==> config.mk <==
export PLATFORM = ihp-sg13g2
export DESIGN_NAME = multicycle_control_fsm
export DESIGN_NICKNAME = d
export VERILOG_FILES = /design/src/rtl/multicycle_control_fsm_pkg.sv /design/src/rtl/multicycle_control_fsm_alu_op_decoder.sv /design/src/rtl/multicycle_control_fsm.sv
export SDC_FILE = /design/constraint.sdc
export NUM_CORES = 1
export LEC_CHECK = 0
export ABC_AREA = 1
export BUFFER_PORTS_ARGS = -buffer_cell sg13g2_buf_2
export CAP_MARGIN = 20
export CORE_AREA = 17 17 80 83
export CTS_CLUSTER_SIZE = 8
export DETAILED_ROUTE_END_ITERATION = 8
export DIE_AREA = 0 0 97 100
export GPL_TIMING_DRIVEN = 0
export HOLD_SLACK_MARGIN = 0.12
export REMOVE_ABC_BUFFERS = 1
export SYNTH_ARGS = -nofsm -noshare
export SYNTH_HDL_FRONTEND = slang
export SYNTH_SLANG_ARGS = --single-unit
==> constraint.sdc <==
create_clock -name clk -period 1 [get_ports clk]
set_input_delay 0.15 -clock clk [delete_from_list [all_inputs] [get_ports clk]]
set_output_delay 0.15 -clock clk [all_outputs]
set_load 0.01 [all_outputs]
==> src/rtl/multicycle_control_fsm_pkg.sv <==
// Shared encodings for the multi-cycle RV32I(+M) control unit:
// opcodes, ALU codes, datapath select values, FSM states, instruction classes.
package ctrl_pkg;

  localparam logic [6:0] OP_R      = 7'b0110011;
  localparam logic [6:0] OP_I      = 7'b0010011;
  localparam logic [6:0] OP_LOAD   = 7'b0000011;
  localparam logic [6:0] OP_STORE  = 7'b0100011;
  localparam logic [6:0] OP_BRANCH = 7'b1100011;
  localparam logic [6:0] OP_JAL    = 7'b1101111;
  localparam logic [6:0] OP_JALR   = 7'b1100111;
  localparam logic [6:0] OP_LUI    = 7'b0110111;
  localparam logic [6:0] OP_AUIPC  = 7'b0010111;

  localparam logic [6:0] F7_ZERO   = 7'b0000000;
  localparam logic [6:0] F7_ALT    = 7'b0100000;
  localparam logic [6:0] F7_MULDIV = 7'b0000001;

  localparam logic [3:0] ALU_ADD  = 4'b0000;
  localparam logic [3:0] ALU_SUB  = 4'b0001;
  localparam logic [3:0] ALU_SLL  = 4'b0010;
  localparam logic [3:0] ALU_SLT  = 4'b0011;
  localparam logic [3:0] ALU_SLTU = 4'b0100;
  localparam logic [3:0] ALU_XOR  = 4'b0101;
  localparam logic [3:0] ALU_SRL  = 4'b0110;
  localparam logic [3:0] ALU_SRA  = 4'b0111;
  localparam logic [3:0] ALU_OR   = 4'b1000;
  localparam logic [3:0] ALU_AND  = 4'b1001;

  localparam logic [2:0] IMM_I = 3'b000;
  localparam logic [2:0] IMM_S = 3'b001;
  localparam logic [2:0] IMM_B = 3'b010;
  localparam logic [2:0] IMM_J = 3'b011;
  localparam logic [2:0] IMM_U = 3'b100;

  localparam logic [1:0] RD_ALU  = 2'b00;
  localparam logic [1:0] RD_LOAD = 2'b01;
  localparam logic [1:0] RD_PC4  = 2'b10;
  localparam logic [1:0] RD_MD   = 2'b11;

  localparam logic [1:0] OPA_RS1  = 2'b00;
  localparam logic [1:0] OPA_PC   = 2'b01;
  localparam logic [1:0] OPA_ZERO = 2'b10;

  localparam logic [2:0] S_IDLE   = 3'd0;
  localparam logic [2:0] S_FETCH  = 3'd1;
  localparam logic [2:0] S_DECODE = 3'd2;
  localparam logic [2:0] S_EXEC   = 3'd3;
  localparam logic [2:0] S_MDWAIT = 3'd4;
  localparam logic [2:0] S_MEM    = 3'd5;
  localparam logic [2:0] S_WB     = 3'd6;
  localparam logic [2:0] S_TRAP   = 3'd7;

  typedef enum logic [3:0] {
    C_NONE, C_R, C_I, C_LOAD, C_STORE, C_BRANCH,
    C_JAL, C_JALR, C_LUI, C_AUIPC, C_MD
  } iclass_e;

  function automatic iclass_e classify(
    input logic [6:0] op,
    input logic [6:0] f7
  );
    iclass_e c;
    case (op)
      OP_R:      c = (f7 == F7_MULDIV) ? C_MD : C_R;
      OP_I:      c = C_I;
      OP_LOAD:   c = C_LOAD;
      OP_STORE:  c = C_STORE;
      OP_BRANCH: c = C_BRANCH;
      OP_JAL:    c = C_JAL;
      OP_JALR:   c = C_JALR;
      OP_LUI:    c = C_LUI;
      OP_AUIPC:  c = C_AUIPC;
      default:   c = C_NONE;
    endcase
    return c;
  endfunction

  // fun3 -> ALU op for the register/immediate arithmetic group;
  // 101 maps to the logical shift, the caller upgrades it to SRA.
  function automatic logic [3:0] alu_base(input logic [2:0] f3);
    logic [3:0] a;
    case (f3)
      3'b000:  a = ALU_ADD;
      3'b001:  a = ALU_SLL;
      3'b010:  a = ALU_SLT;
      3'b011:  a = ALU_SLTU;
      3'b100:  a = ALU_XOR;
      3'b101:  a = ALU_SRL;
      3'b110:  a = ALU_OR;
      default: a = ALU_AND;
    endcase
    return a;
  endfunction

endpackage

==> src/rtl/multicycle_control_fsm_alu_op_decoder.sv <==
// Combinational (class, fun3, fun7) -> ALU operation and legality flag.
// Ports: cls, fun3, fun7 in; alu_control, legal out.
module alu_op_decoder
  import ctrl_pkg::*;
#(
  parameter bit ENABLE_M   = 1'b1,
  parameter int ALU_CTRL_W = 4
) (
  input  iclass_e               cls,
  input  logic [2:0]            fun3,
  input  logic [6:0]            fun7,
  output logic [ALU_CTRL_W-1:0] alu_control,
  output logic                  legal
);

  logic [3:0] code;

  always_comb begin
    code  = ALU_ADD;
    legal = 1'b0;
    case (cls)
      C_R: begin
        code  = alu_base(fun3);
        legal = (fun7 == F7_ZERO);
        if (fun7 == F7_ALT) begin
          if (fun3 == 3'b000) begin
            code  = ALU_SUB;
            legal = 1'b1;
          end else if (fun3 == 3'b101) begin
            code  = ALU_SRA;
            legal = 1'b1;
          end
        end
      end
      C_I: begin
        code  = alu_base(fun3);
        legal = 1'b1;
        // only the shift-immediates reuse fun7 as a qualifier
        if (fun3 == 3'b001) begin
          legal = (fun7 == F7_ZERO);
        end else if (fun3 == 3'b101) begin
          legal = (fun7 == F7_ZERO) || (fun7 == F7_ALT);
          if (fun7 == F7_ALT) code = ALU_SRA;
        end
      end
      C_LOAD:   legal = (fun3 != 3'b011) && (fun3 < 3'b110);
      C_STORE:  legal = (fun3 < 3'b011);
      C_BRANCH: legal = (fun3 != 3'b010) && (fun3 != 3'b011);
      C_JALR:   legal = (fun3 == 3'b000);
      C_JAL:    legal = 1'b1;
      C_LUI:    legal = 1'b1;
      C_AUIPC:  legal = 1'b1;
      C_MD:     legal = ENABLE_M;
      default:  legal = 1'b0;
    endcase
  end

  assign alu_control = ALU_CTRL_W'(code);

endmodule

==> src/rtl/multicycle_control_fsm.sv <==
// Multi-cycle RV32I(+M) control FSM: FETCH/DECODE/EXEC/(MDWAIT|MEM)/WB.
// Ports: clk, rst, IR fields, mem_ready, branch_taken, md_done in; datapath strobes/selects out.
module multicycle_control_fsm
  import ctrl_pkg::*;
#(
  parameter bit ENABLE_M   = 1'b1,
  parameter int ALU_CTRL_W = 4
) (
  input  logic                  clk,
  input  logic                  rst,
  input  logic [6:0]            opcode,
  input  logic [2:0]            fun3,
  input  logic [6:0]            fun7,
  input  logic                  mem_ready,
  input  logic                  branch_taken,
  input  logic                  md_done,
  output logic                  pc_write,
  output logic                  ir_write,
  output logic                  mem_req,
  output logic                  mem_we,
  output logic                  mem_sel_data,
  output logic                  reg_write,
  output logic [1:0]            operand_a,
  output logic                  operand_b,
  output logic [2:0]            imm_sel,
  output logic [1:0]            rd_sel,
  output logic [ALU_CTRL_W-1:0] alu_control,
  output logic                  md_start,
  output logic [2:0]            md_op,
  output logic                  illegal
);

  logic [2:0]            state;
  logic [2:0]            state_nx;
  iclass_e               cls;
  logic                  legal;
  logic [ALU_CTRL_W-1:0] dec_alu;
  logic                  is_jump;
  logic                  dp_active;

  // IR is stable from DECODE until the next fetch, so the class is
  // re-derived every cycle instead of being latched.
  assign cls     = classify(opcode, fun7);
  assign is_jump = (cls == C_JAL) || (cls == C_JALR);

  alu_op_decoder #(
    .ENABLE_M   (ENABLE_M),
    .ALU_CTRL_W (ALU_CTRL_W)
  ) u_dec (
    .cls         (cls),
    .fun3        (fun3),
    .fun7        (fun7),
    .alu_control (dec_alu),
    .legal       (legal)
  );

  always_ff @(posedge clk or posedge rst) begin
    if (rst) state <= S_IDLE;
    else     state <= state_nx;
  end

  always_comb begin
    state_nx = state;
    case (state)
      S_IDLE:   state_nx = S_FETCH;
      S_FETCH:  if (mem_ready) state_nx = S_DECODE;
      S_DECODE: state_nx = legal ? S_EXEC : S_TRAP;
      S_EXEC: begin
        case (cls)
          C_LOAD, C_STORE: state_nx = S_MEM;
          C_BRANCH:        state_nx = S_FETCH;
          C_MD:            state_nx = S_MDWAIT;
          default:         state_nx = S_WB;
        endcase
      end
      S_MDWAIT: if (md_done) state_nx = S_WB;
      S_MEM: begin
        if (mem_ready) begin
          state_nx = (cls == C_STORE) ? S_FETCH : S_WB;
        end
      end
      S_WB:     state_nx = S_FETCH;
      S_TRAP:   state_nx = S_TRAP;
      default:  state_nx = S_IDLE;
    endcase
  end

  // ALU operand/immediate selects stay valid through EXEC, MEM and WB so
  // the shared ALU keeps producing the address or jump target.
  assign dp_active = (state == S_EXEC) || (state == S_MEM) ||
                     (state == S_WB);

  always_comb begin
    operand_a   = OPA_RS1;
    operand_b   = 1'b0;
    imm_sel     = IMM_I;
    alu_control = '0;
    if (state == S_FETCH) begin
      operand_a = OPA_PC;
    end else if (dp_active) begin
      alu_control = dec_alu;
      case (cls)
        C_I, C_LOAD, C_JALR: operand_b = 1'b1;
        C_STORE: begin
          operand_b = 1'b1;
          imm_sel   = IMM_S;
        end
        C_BRANCH: begin
          operand_a = OPA_PC;
          operand_b = 1'b1;
          imm_sel   = IMM_B;
        end
        C_JAL: begin
          operand_a = OPA_PC;
          operand_b = 1'b1;
          imm_sel   = IMM_J;
        end
        C_LUI: begin
          operand_a = OPA_ZERO;
          operand_b = 1'b1;
          imm_sel   = IMM_U;
        end
        C_AUIPC: begin
          operand_a = OPA_PC;
          operand_b = 1'b1;
          imm_sel   = IMM_U;
        end
        default: ;
      endcase
    end
  end

  always_comb begin
    pc_write     = 1'b0;
    ir_write     = 1'b0;
    mem_req      = 1'b0;
    mem_we       = 1'b0;
    mem_sel_data = 1'b0;
    reg_write    = 1'b0;
    rd_sel       = RD_ALU;
    md_start     = 1'b0;
    illegal      = 1'b0;
    case (state)
      S_FETCH: begin
        mem_req  = 1'b1;
        ir_write = mem_ready;
        pc_write = mem_ready;
      end
      S_EXEC: begin
        pc_write = (cls == C_BRANCH) && branch_taken;
        md_start = (cls == C_MD);
      end
      S_MEM: begin
        mem_req      = 1'b1;
        mem_sel_data = 1'b1;
        mem_we       = (cls == C_STORE);
      end
      S_WB: begin
        reg_write = 1'b1;
        pc_write  = is_jump;
        case (cls)
          C_LOAD:        rd_sel = RD_LOAD;
          C_JAL, C_JALR: rd_sel = RD_PC4;
          C_MD:          rd_sel = RD_MD;
          default:       rd_sel = RD_ALU;
        endcase
      end
      S_TRAP:  illegal = 1'b1;
      default: ;
    endcase
  end

  assign md_op = md_start ? fun3 : 3'b000;

endmodule
==> results.py, run 1 <==
metrics = {
    "status": {
        "status": "finished, violations left",
        "failed_checks": "negative setup slack",
    },
    "synth": {
        "synth_top_area_share_pct": 12.4,
        "yosysTopAreaCell": "nand2_1",
        "syn_area_mm2": 0.00146,
        "synth_seq_area_share_pct": 10.1,
        "ys_warn_count": 1,
        "synth.area.top_cells": "nand2_1, dfrbpq_1, nor2_1",
        "syn_inst": 151,
        "synth_area_per_cell_um2": 9.67,
        "ys.flop_type": "dfrbpq_1",
        "synth_cell_type_count": 22,
        "synth_seq_cells": 3,
    },
    "cts": {
        "cts_max_level": 1,
        "clk_latency_ns": 0.14,
        "numCtsBuffers": 3,
        "clockBufferDepth": 2,
        "cts-root-buf": "buf_2",
        "cts_tree": "done",
        "cts_sinks": 3,
        "clkTransAtPathRegs_ns": 0.03,
    },
    "detailed_routing": {
        "wl_per_cell_um": 20.7,
        "drt-total-wl_um": 4810,
        "firstDrtPassIters": 4,
        "antenna_left": 0,
        "vias": 1279,
        "drt-vias-per-instance": 5.51,
        "drtIter0Drc": 102,
        "drc_errors": 0,
    },
    "worst_setup_path": {
        "setup.worst_path.start_class": "flop",
        "endpoint_kind": "primary output",
        "slowest_stage": "nor3_2",
        "cp_top_family": "simple AND/OR/NAND/NOR gates",
        "cpPeakStageDelay_ns": 0.21,
        "crit_fanout": 5,
        "ff2ff_path_depth": 10,
        "worstPathArrival_ns": 1.00,
        "cp.buffers_inverters": 4,
        "crit_required_ns": 0.85,
        "crit_chain": "inv_4, nor2_2, nand2_2, inv_2, nor3_2, buf_1, nor2_1, buf_2",
        "worst-setup-path-type": "reg -> out",
        "path_depth": 8,
    },
    "sta": {
        "hold_viol_final": 0,
        "setup_viol": 18,
        "setup_ws_ns": -0.146,
        "rsz0062_at_grt": "true",
        "report.final.slew_viol_count": 0,
        "fin_crit_sh_pct": 115,
        "fmax_mhz": 873,
        "drv_fanout": 0,
        "fin_crit_ns": 1.15,
        "slew_headroom_pct": 91.2,
        "tightest_slew_ns": 0.221,
        "skew_ns": 0.00333,
    },
    "hold_path": {
        "min_path_type": "in -> reg",
        "hold_depth": 3,
    },
    "cells_and_area": {
        "area_growth_pct": 65.2,
        "fin_cells": 232,
        "fin_util_pct": 63.9,
        "reg_top3": "state (3)",
        "final_nets": 255,
        "diodes": 0,
        "largest_register_ffs": 3,
        "nFillCells": 218,
        "drive_gt1_share_pct": 50.0,
        "largest_register": "state",
    },
    "placement": {
        "dpl.cell_count": 195,
        "gp_congestion": 0.516,
        "portBuffers": 44,
        "dp_hpwl_um": 3340,
    },
    "power_and_ir_drop": {
        "power_frac_seq_pct": 24.4,
        "netSwitchingPower_uw": 602,
        "p_int_uw": 723,
        "netSwitchingFraction_pct": 45.4,
        "p_leak_nw": 102,
        "pwr-share-clk_pct": 7.8,
        "combPwrFrac_pct": 67.9,
        "p_per_area_mw_per_mm2": 549,
        "irDropWorstVdd_v": 0.00568,
        "p_total_mw": 1.32,
    },
    "global_route": {
        "grt_max_degree": 8,
        "grt.overflow.total": 0,
        "grt_pass1_wl_um": 7080,
        "grt_pass1_vias": 1196,
        "antenna_found_initial": 0,
        "grt.total_usage_pct": 6.36,
    },
    "floorplan": {
        "coreArea_mm2": 0.00377,
        "start_util_pct": 38.7,
        "fp.dieW_um": 97,
        "n_tap_cell": 0,
        "die_y_um": 100,
        "die-area_mm2": 0.00970,
        "num_io_pins": 45,
        "row_count": 16,
    },
    "flow_run": {
        "cap_violations": 0,
    },
}
==> final timing paths <==
kind                                      startpoint  slack, ns                   end
worst max-delay path            state[1]$_DFFE_PP0P_      -0.15            imm_sel[2]
worst min-delay path                         md_done       0.23  state[0]$_DFFE_PP0P_
min in group asynchronous                        rst       0.26  state[1]$_DFFE_PP0P_
max in group asynchronous                        rst       0.72  state[0]$_DFFE_PP0P_
worst max register to register  state[1]$_DFFE_PP0P_      -0.10  state[2]$_DFFE_PP0P_
worst min register to register  state[0]$_DFFE_PP0P_       0.41  state[0]$_DFFE_PP0P_
==> kinds of logic (layout without fill, tap and decap cells) <==
logic type,count (synthesis),count (layout),share of synthesized area (%)
AND/OR/NAND/NOR,95,95,60.6
buffers and inverters,29,110,12.7
AO/OA/AOI/OAI,23,23,15.7
XOR/XNOR,1,1,0.994
flip-flops,3,3,10.1
==> worst register-to-register path, stage delays in order, from the launching register on <==
cell and delay [ns]:
dfrbpq_2 0.21, inv_4 0.04, nor2_2 0.07, buf_1 0.09, buf_2 0.09, nand2_2 0.06
a21oi_2 0.09, nand2_2 0.08, nor3_2 0.08, nand3_1 0.10, a21oi_1 0.08
==> cell usage after synthesis, types with 2 or more instances <==
library cell	number
nor2_2	11
nor2b_1	6
a21oi_1	11
inv_2	3
nor3_2	7
inv_4	4
nand2_2	8
nand2_1	25
dfrbpq_1	3
nor3_1	7
inv_1	22
a21oi_2	2
nand3_1	7
o21ai_1	8
nor2_1	18
nand4_1	2
nor2b_2	2
==> final cells by class <==
class	count	area, um^2	share of cell area [%]
Clock buffer	3	27.2	1.13
Clock inverter	1	5.44	0.226
Inverter	29	210	8.72
Multi-Input combinational cell	119	1220	50.5
Sequential cell	3	152	6.32
Timing Repair Buffer	77	798	33.1
==> timing repair <==
action	in CTS	in global routing
pin swaps	13	12
setup buffers	25	8
setup endpoints to repair	18	21
gates resized for setup	30	13
endpoints found under the hold margin	0	0
hold buffers	0	0
==> power by group through the flow <==
stage          sequential [mW]  clock [mW]  combinational, mW
2_1_floorplan            0.300           0              0.442
3_3_place_gp             0.308           0              0.634
3_5_place_dp             0.309           0              0.642
4_1_cts                  0.316      0.0984              0.774
5_1_grt                  0.326       0.114              0.981
6_report                 0.323       0.103              0.899
==> stage by stage <==
stage | hold slack [ns] | cell area (um^2) | setup slack [ns] | TNS, ns
after floorplan | 0.275 | 1460 | 0.0274 | 0
after global placement | 0.357 | 1860 | -0.104 | -0.852
after detailed placement | 0.361 | 1860 | -0.131 | -1.13
after CTS | 0.227 | 2270 | -0.124 | -1.14
after global routing | 0.234 | 2410 | -0.217 | -3.18
final | 0.234 | 2410 | -0.146 | -1.85
==> routing by layer <==
metal	up-vias	track usage (%)	wire length (um)	part of all wire [%]
Metal1	645	-	-	-
Metal4	0	0	299	6.2
Metal2	578	18.3	2570	53
Metal3	56	8.66	1950	40
Metal5	-	0	0	0
==> placed cells by master (no fill, tap or decap), types with 2 or more instances in the layout <==
master,Yosys,layout
nand2_1,25,18
inv_8,0,2
nor2_2,11,16
o21ai_1,8,8
nor3_2,7,9
buf_16,0,3
nor2b_2,2,2
inv_2,3,6
a21oi_1,11,7
nor2b_1,6,6
buf_2,0,46
nor3_1,7,5
nand2_2,8,15
a21oi_2,2,6
buf_1,0,27
nand4_1,2,2
dfrbpq_2,0,3
nor2_1,18,13
inv_4,4,3
inv_1,22,19
buf_4,0,2
nand3_1,7,7
buf_8,0,2
Power figures use the tool's default switching activity.
==> inputs of run 2 (changes only) <==
--- a/config.mk
+++ b/config.mk
@@ -6,12 +6,12 @@
 export NUM_CORES = 1
 export LEC_CHECK = 0
 export ABC_AREA = 1
-export BUFFER_PORTS_ARGS = -buffer_cell sg13g2_buf_2
 export CAP_MARGIN = 20
 export CORE_AREA = 17 17 80 83
 export CTS_CLUSTER_SIZE = 8
 export DETAILED_ROUTE_END_ITERATION = 8
 export DIE_AREA = 0 0 97 100
+export DONT_BUFFER_PORTS = 1
 export GPL_TIMING_DRIVEN = 0
 export HOLD_SLACK_MARGIN = 0.12
 export REMOVE_ABC_BUFFERS = 1
==> run 2 against run 1 <==
Net effect:
- the flow still finishes with violations (negative setup slack)
- final cell count decreased by 24%
- routed wire length decreased by 21%
- first-iteration DRC count decreased by 29%
- core utilization decreased by 17 points
- sequential share of layout area increased by 2.3 points
- register-to-register slack improved by 0.12 ns
- global-route usage decreased by 0.88 points
- clock skew decreased by 0.0028 ns
- critical endpoint is now operand_a[0]
- largest cell class unchanged
==> results.py, run 2 (synthesis gave the netlist of run 1 again) <==
metrics = {
    "worst_setup_path": {
        "worstPathArrival_ns": 0.96,
        "crit_required_ns": 0.85,
        "setup.worst_path.start_class": "flop",
        "cp.buffers_inverters": 2,
        "cpPeakStageDelay_ns": 0.21,
        "crit_fanout": 5,
        "crit_chain": "buf_1, nand2_2, inv_4, nor3_2, a21oi_2, nor2_2, o21ai_1",
        "endpoint_kind": "primary output",
        "cp_top_family": "simple AND/OR/NAND/NOR gates",
        "worst-setup-path-type": "reg -> out",
        "slowest_stage": "dfrbpq_2",
    },
    "hold_path": {
        "min_path_type": "in -> reg",
    },
    "global_route": {
        "use_metal2_pct": 15.1,
        "grt_pass1_wl_um": 5900,
        "use_metal3_pct": 7.90,
        "grt_pass1_vias": 927,
        "gr-usage-metal4_pct": 0,
        "top_usage_layer": "Metal2",
        "antenna_found_initial": 0,
        "grt.total_usage_pct": 5.48,
        "grt.overflow.total": 0,
        "grt_max_degree": 7,
    },
    "cells_and_area": {
        "stdcell_area_mm2": 0.00176,
        "area_growth_pct": 20.7,
        "reg_top3": "state (3)",
        "largest_register": "state",
        "layout_common_cells": "nand2_1, inv_1, nor2_2, buf_1, nand2_2",
        "final_nets": 199,
        "fin_util_pct": 46.7,
        "largest_register_ffs": 3,
        "nFillCells": 251,
        "diodes": 0,
        "drive_gt1_share_pct": 39.2,
    },
    "cts": {
        "numCtsBuffers": 3,
        "cts-root-buf": "buf_2",
        "cts_max_level": 1,
        "hold_buffers": 0,
        "cts_sinks": 3,
        "cts_tree": "done",
        "clockBufferDepth": 2,
        "clk_latency_ns": 0.13,
        "clkTransAtPathRegs_ns": 0.03,
    },
    "floorplan": {
        "start_util_pct": 38.7,
        "row_count": 16,
        "num_io_pins": 45,
        "fp.dieW_um": 97,
        "n_tap_cell": 0,
        "die_y_um": 100,
        "coreArea_mm2": 0.00377,
        "die-area_mm2": 0.00970,
    },
    "detailed_routing": {
        "firstDrtPassIters": 4,
        "drt-vias-per-instance": 5.82,
        "drtIter0Drc": 72,
        "antenna_left": 0,
        "drt-total-wl_um": 3800,
        "wl_per_cell_um": 21.6,
        "drc_errors": 0,
        "vias": 1025,
    },
    "placement": {
        "portBuffers": 0,
        "gp_congestion": 0.511,
        "dp_hpwl_um": 3050,
        "place_area_mm2": 0.00146,
    },
    "sta": {
        "hold_viol_final": 0,
        "fin_crit_sh_pct": 111,
        "fin_crit_ns": 1.11,
        "report.final.slew_viol_count": 0,
        "setup_viol": 12,
        "drv_fanout": 0,
        "skew_ns": 0.000486,
        "fmax_mhz": 903,
        "tightest_slew_ns": 0.216,
        "setup_ws_ns": -0.108,
        "slew_headroom_pct": 91.4,
        "rsz0062_at_grt": "true",
    },
    "status": {
        "status": "finished, violations left",
        "failed_checks": "negative setup slack",
    },
    "power_and_ir_drop": {
        "p_leak_nw": 131,
        "p_per_area_mw_per_mm2": 695,
        "irDropWorstVdd_v": 0.00578,
    },
    "flow_run": {
        "cap_violations": 0,
    },
}
run 2: cell count changes in the layout (fill, tap and decap cells not counted), sizes merged:
cell and change:
buf -56
run 2: what timing repair did:
| action | CTS | global route |
|---|---|---|
| pin swaps | 7 | 20 |
| resized for setup | 17 | 15 |
| setup buffers | 11 | 10 |
| setup endpoints to repair | 16 | 16 |
run 2: worst paths after layout:
check                      slack (ns)                  from              endpoint  cells past startpoint
min                              0.16               md_done  state[0]$_DFFE_PP0P_                      2
max                             -0.11  state[2]$_DFFE_PP0P_          operand_a[0]                      7
min in group asynchronous        0.20                   rst  state[2]$_DFFE_PP0P_                      1
max reg2reg                      0.02  state[1]$_DFFE_PP0P_  state[2]$_DFFE_PP0P_                      9
min reg2reg                      0.44  state[2]$_DFFE_PP0P_  state[2]$_DFFE_PP0P_                      3
max in group asynchronous        0.78                   rst  state[1]$_DFFE_PP0P_                      1
run 2: metal layers:
layer	part of all wire, %	routed length, um	vias up
Metal5	0	0	-
Metal4	4.3	165	0
Metal3	43	1620	44
Metal2	53	2020	447
Metal1	-	-	534
run 2: final cells by class:
cell class | count | area (um^2) | share of cell area, %
clock inverter | 1 | 5.44 | 0.309
timing repair buffer | 21 | 176 | 9.98
inverter | 29 | 200 | 11.3
sequential | 3 | 152 | 8.64
clock buffer | 3 | 27.2 | 1.54
multi-input combinational | 119 | 1200 | 68.2
run 2: worst register-to-register path, stage by stage, from the launching register on:
cell and delay (ns):
dfrbpq_2 0.19, inv_4 0.04, nor2_2 0.07, buf_2 0.10
nand2_2 0.06, a21oi_2 0.07, nand2_2 0.06, nor3_2 0.08
nand3_1 0.10, a21oi_1 0.09
run 2: per-stage QoR:
| stage | setup TNS, ns | setup WS, ns | power (mW) | hold WS [ns] | cells |
|---|---|---|---|---|---|
| 2_1_floorplan | 0 | 0.0274 | 0.742 | 0.275 | 151 |
| 3_3_place_gp | -0.834 | -0.155 | 0.840 | 0.297 | 151 |
| 3_5_place_dp | -0.853 | -0.155 | 0.843 | 0.289 | 151 |
| 4_1_cts | -0.593 | -0.0805 | 1.08 | 0.156 | 166 |
| 5_1_grt | -1.91 | -0.185 | 1.33 | 0.163 | 176 |
| 6_report | -0.837 | -0.108 | 1.23 | 0.156 | 176 |
run 2: power breakdown:
part	total, mW	internal [mW]	switching (mW)
clock	0.0950	0.0613	0.0336
combinational	0.818	0.349	0.468
sequential	0.314	0.262	0.0514
==> inputs of run 3 (changes only) <==
==> constraint.sdc (replaced) <==
create_clock -name clk -period 1 [get_ports clk]
set_input_delay 0.15 -clock clk [delete_from_list [all_inputs] [get_ports clk]]
set_output_delay 0.15 -clock clk [all_outputs]
set_load 0.02 [all_outputs]
==> run 3 against run 2 <==
Net effect:
- the run still ends with negative setup slack unresolved
- global-route usage grew 0.84 points
- routed wire length increased by 17%
- worst hold slack got worse by 0.0032 ns
- critical endpoint is now alu_control[1]
- sequential share of layout area down 0.76 points
- clock power rose by 2.3%
- fmax decreased by 9.2%
==> results.py, run 3 (synthesis gave the netlist of run 1 again) <==
metrics = {
    "status": {
        "status": "finished, violations left",
        "failed_checks": "negative setup slack",
    },
    "cts": {
        "cts-root-buf": "buf_2",
        "clk_latency_ns": 0.13,
        "cts_sinks": 3,
        "clockBufferDepth": 2,
        "cts_max_level": 1,
        "clkTransAtPathRegs_ns": 0.03,
        "hold_buffers": 0,
        "cts_tree": "done",
        "numCtsBuffers": 3,
    },
    "power_and_ir_drop": {
        "p_total_mw": 1.37,
        "p_leak_nw": 121,
        "p_per_area_mw_per_mm2": 710,
        "irDropWorstVdd_v": 0.00714,
    },
    "sta": {
        "tns_ns": -2.12,
        "hold_viol_final": 0,
        "fin_crit_sh_pct": 122,
        "drv_fanout": 0,
        "fmax_mhz": 820,
        "skew_ns": 0.000210,
        "slew_headroom_pct": 89.4,
        "setup_ws_ns": -0.220,
        "setup_viol": 18,
        "tightest_slew_ns": 0.266,
        "report.final.slew_viol_count": 0,
        "fin_crit_ns": 1.22,
        "rsz0062_at_grt": "true",
    },
    "hold_path": {
        "min_path_type": "in -> reg",
        "hold_depth": 2,
        "whs_endpoint": "state[0]$_DFFE_PP0P_",
        "hold_start": "md_done",
    },
    "worst_setup_path": {
        "worstPathArrival_ns": 1.07,
        "r2r_end": "state[2]$_DFFE_PP0P_",
        "setup.worst_path.start_class": "flop",
        "regToRegStartpoint": "state[2]$_DFFE_PP0P_",
        "endpoint_kind": "primary output",
        "worst-setup-path-type": "reg -> out",
        "r2r_slack_ns": -0.10,
        "ff2ff_path_depth": 11,
        "crit_fanout": 5,
        "crit_required_ns": 0.85,
    },
    "global_route": {
        "grt_max_degree": 7,
        "grt.overflow.total": 0,
        "antenna_found_initial": 0,
        "grt_pass1_vias": 1046,
        "grt.total_usage_pct": 6.32,
        "grt_pass1_wl_um": 6780,
    },
    "detailed_routing": {
        "drc_errors": 0,
        "drtIter0Drc": 81,
        "firstDrtPassIters": 4,
        "vias": 1121,
        "antenna_left": 0,
        "drt-vias-per-instance": 5.66,
        "drt-total-wl_um": 4450,
        "wl_per_cell_um": 22.5,
    },
    "placement": {
        "dp_slack_ns": -0.331,
        "portBuffers": 0,
        "place_area_mm2": 0.00146,
        "dpl.cell_count": 151,
        "dp_hpwl_um": 3050,
        "gp_congestion": 0.511,
    },
    "floorplan": {
        "die-area_mm2": 0.00970,
        "row_count": 16,
        "fp.dieW_um": 97,
        "die_y_um": 100,
        "coreArea_mm2": 0.00377,
        "num_io_pins": 45,
        "n_tap_cell": 0,
        "start_util_pct": 38.7,
    },
    "cells_and_area": {
        "area_growth_pct": 32.4,
        "largest_register": "state",
        "drive_gt1_share_pct": 37.9,
        "fin_cells": 198,
        "stdcell_area_mm2": 0.00193,
        "register_area_um2": 152,
        "diodes": 0,
        "layout_commonest_cell": "buf_1",
        "largest_register_ffs": 3,
        "nFillCells": 248,
        "final_nets": 221,
        "layout_common_cells": "buf_1, nand2_1, inv_1, nor2_2, nand2_2",
        "multi_input_area_mm2": 0.00123,
        "reg_top3": "state (3)",
    },
    "flow_run": {
        "cap_violations": 0,
    },
}
[run 3: cell type report]
class	count	share of cell area (%)
clock buffers	3	1.41
clock inverters	1	0.281
multi-input cells	119	63.6
flip-flops and latches	3	7.88
inverters	29	10.1
repair buffers	43	16.7
[run 3: worst max path at each step]
| stage | startpoint | endpoint | slack (ns) | depth (start not counted) |
|---|---|---|---|---|
| 2_1_floorplan | state[2]$_DFFE_PP0P_ | operand_a[1] | -0.14 | 4 |
| 3_3_place_gp | state[2]$_DFFE_PP0P_ | operand_a[1] | -0.33 | 4 |
| 3_5_place_dp | state[2]$_DFFE_PP0P_ | operand_a[1] | -0.33 | 4 |
| 4_1_cts | state[2]$_DFFE_PP0P_ | alu_control[1] | -0.19 | 7 |
| 5_1_grt | state[2]$_DFFE_PP0P_ | alu_control[1] | -0.29 | 7 |
| 6_report | state[2]$_DFFE_PP0P_ | alu_control[1] | -0.22 | 7 |
[run 3: report_power, final]
part / switching [mW] / total, mW / internal (mW)
clock network: 0.0357 / 0.0972 / 0.0614
logic: 0.564 / 0.961 / 0.396
registers: 0.0533 / 0.316 / 0.262
total: 0.653 / 1.37 / 0.720
[run 3: through the flow]
stage	util, %	hold WS, ns
3_5_place_dp	38.7	0.289
2_1_floorplan	-	0.275
3_3_place_gp	38.7	0.297
4_1_cts	48.5	0.156
5_1_grt	51.2	0.161
6_report	51.2	0.153
[run 3: layer usage]
metal   up-vias  GRT usage [%]  routed length (um)
Metal1      578              -                   -
Metal2      508           18.1                2510
Metal3       35           8.32                1780
Metal4        0          0.426                 163
Metal5        -              0                   0
[run 3: critical path, stage by stage, from the launching register on]
cell	delay, ns
dfrbpq_2	0.22
nand2_2	0.07
nor2_2	0.15
nor3_2	0.11
buf_2	0.10
a21oi_2	0.09
nand2_2	0.08
nor2_2	0.12
[run 3: repair_timing]
| action | in CTS | in global routing |
|---|---|---|
| setup buffers | 36 | 17 |
| gates resized for setup | 21 | 15 |
| endpoints found under the setup margin | 18 | 21 |
| cloned | 0 | 0 |
| pin swaps | 11 | 19 |
| endpoints found under the hold margin | 0 | 0 |
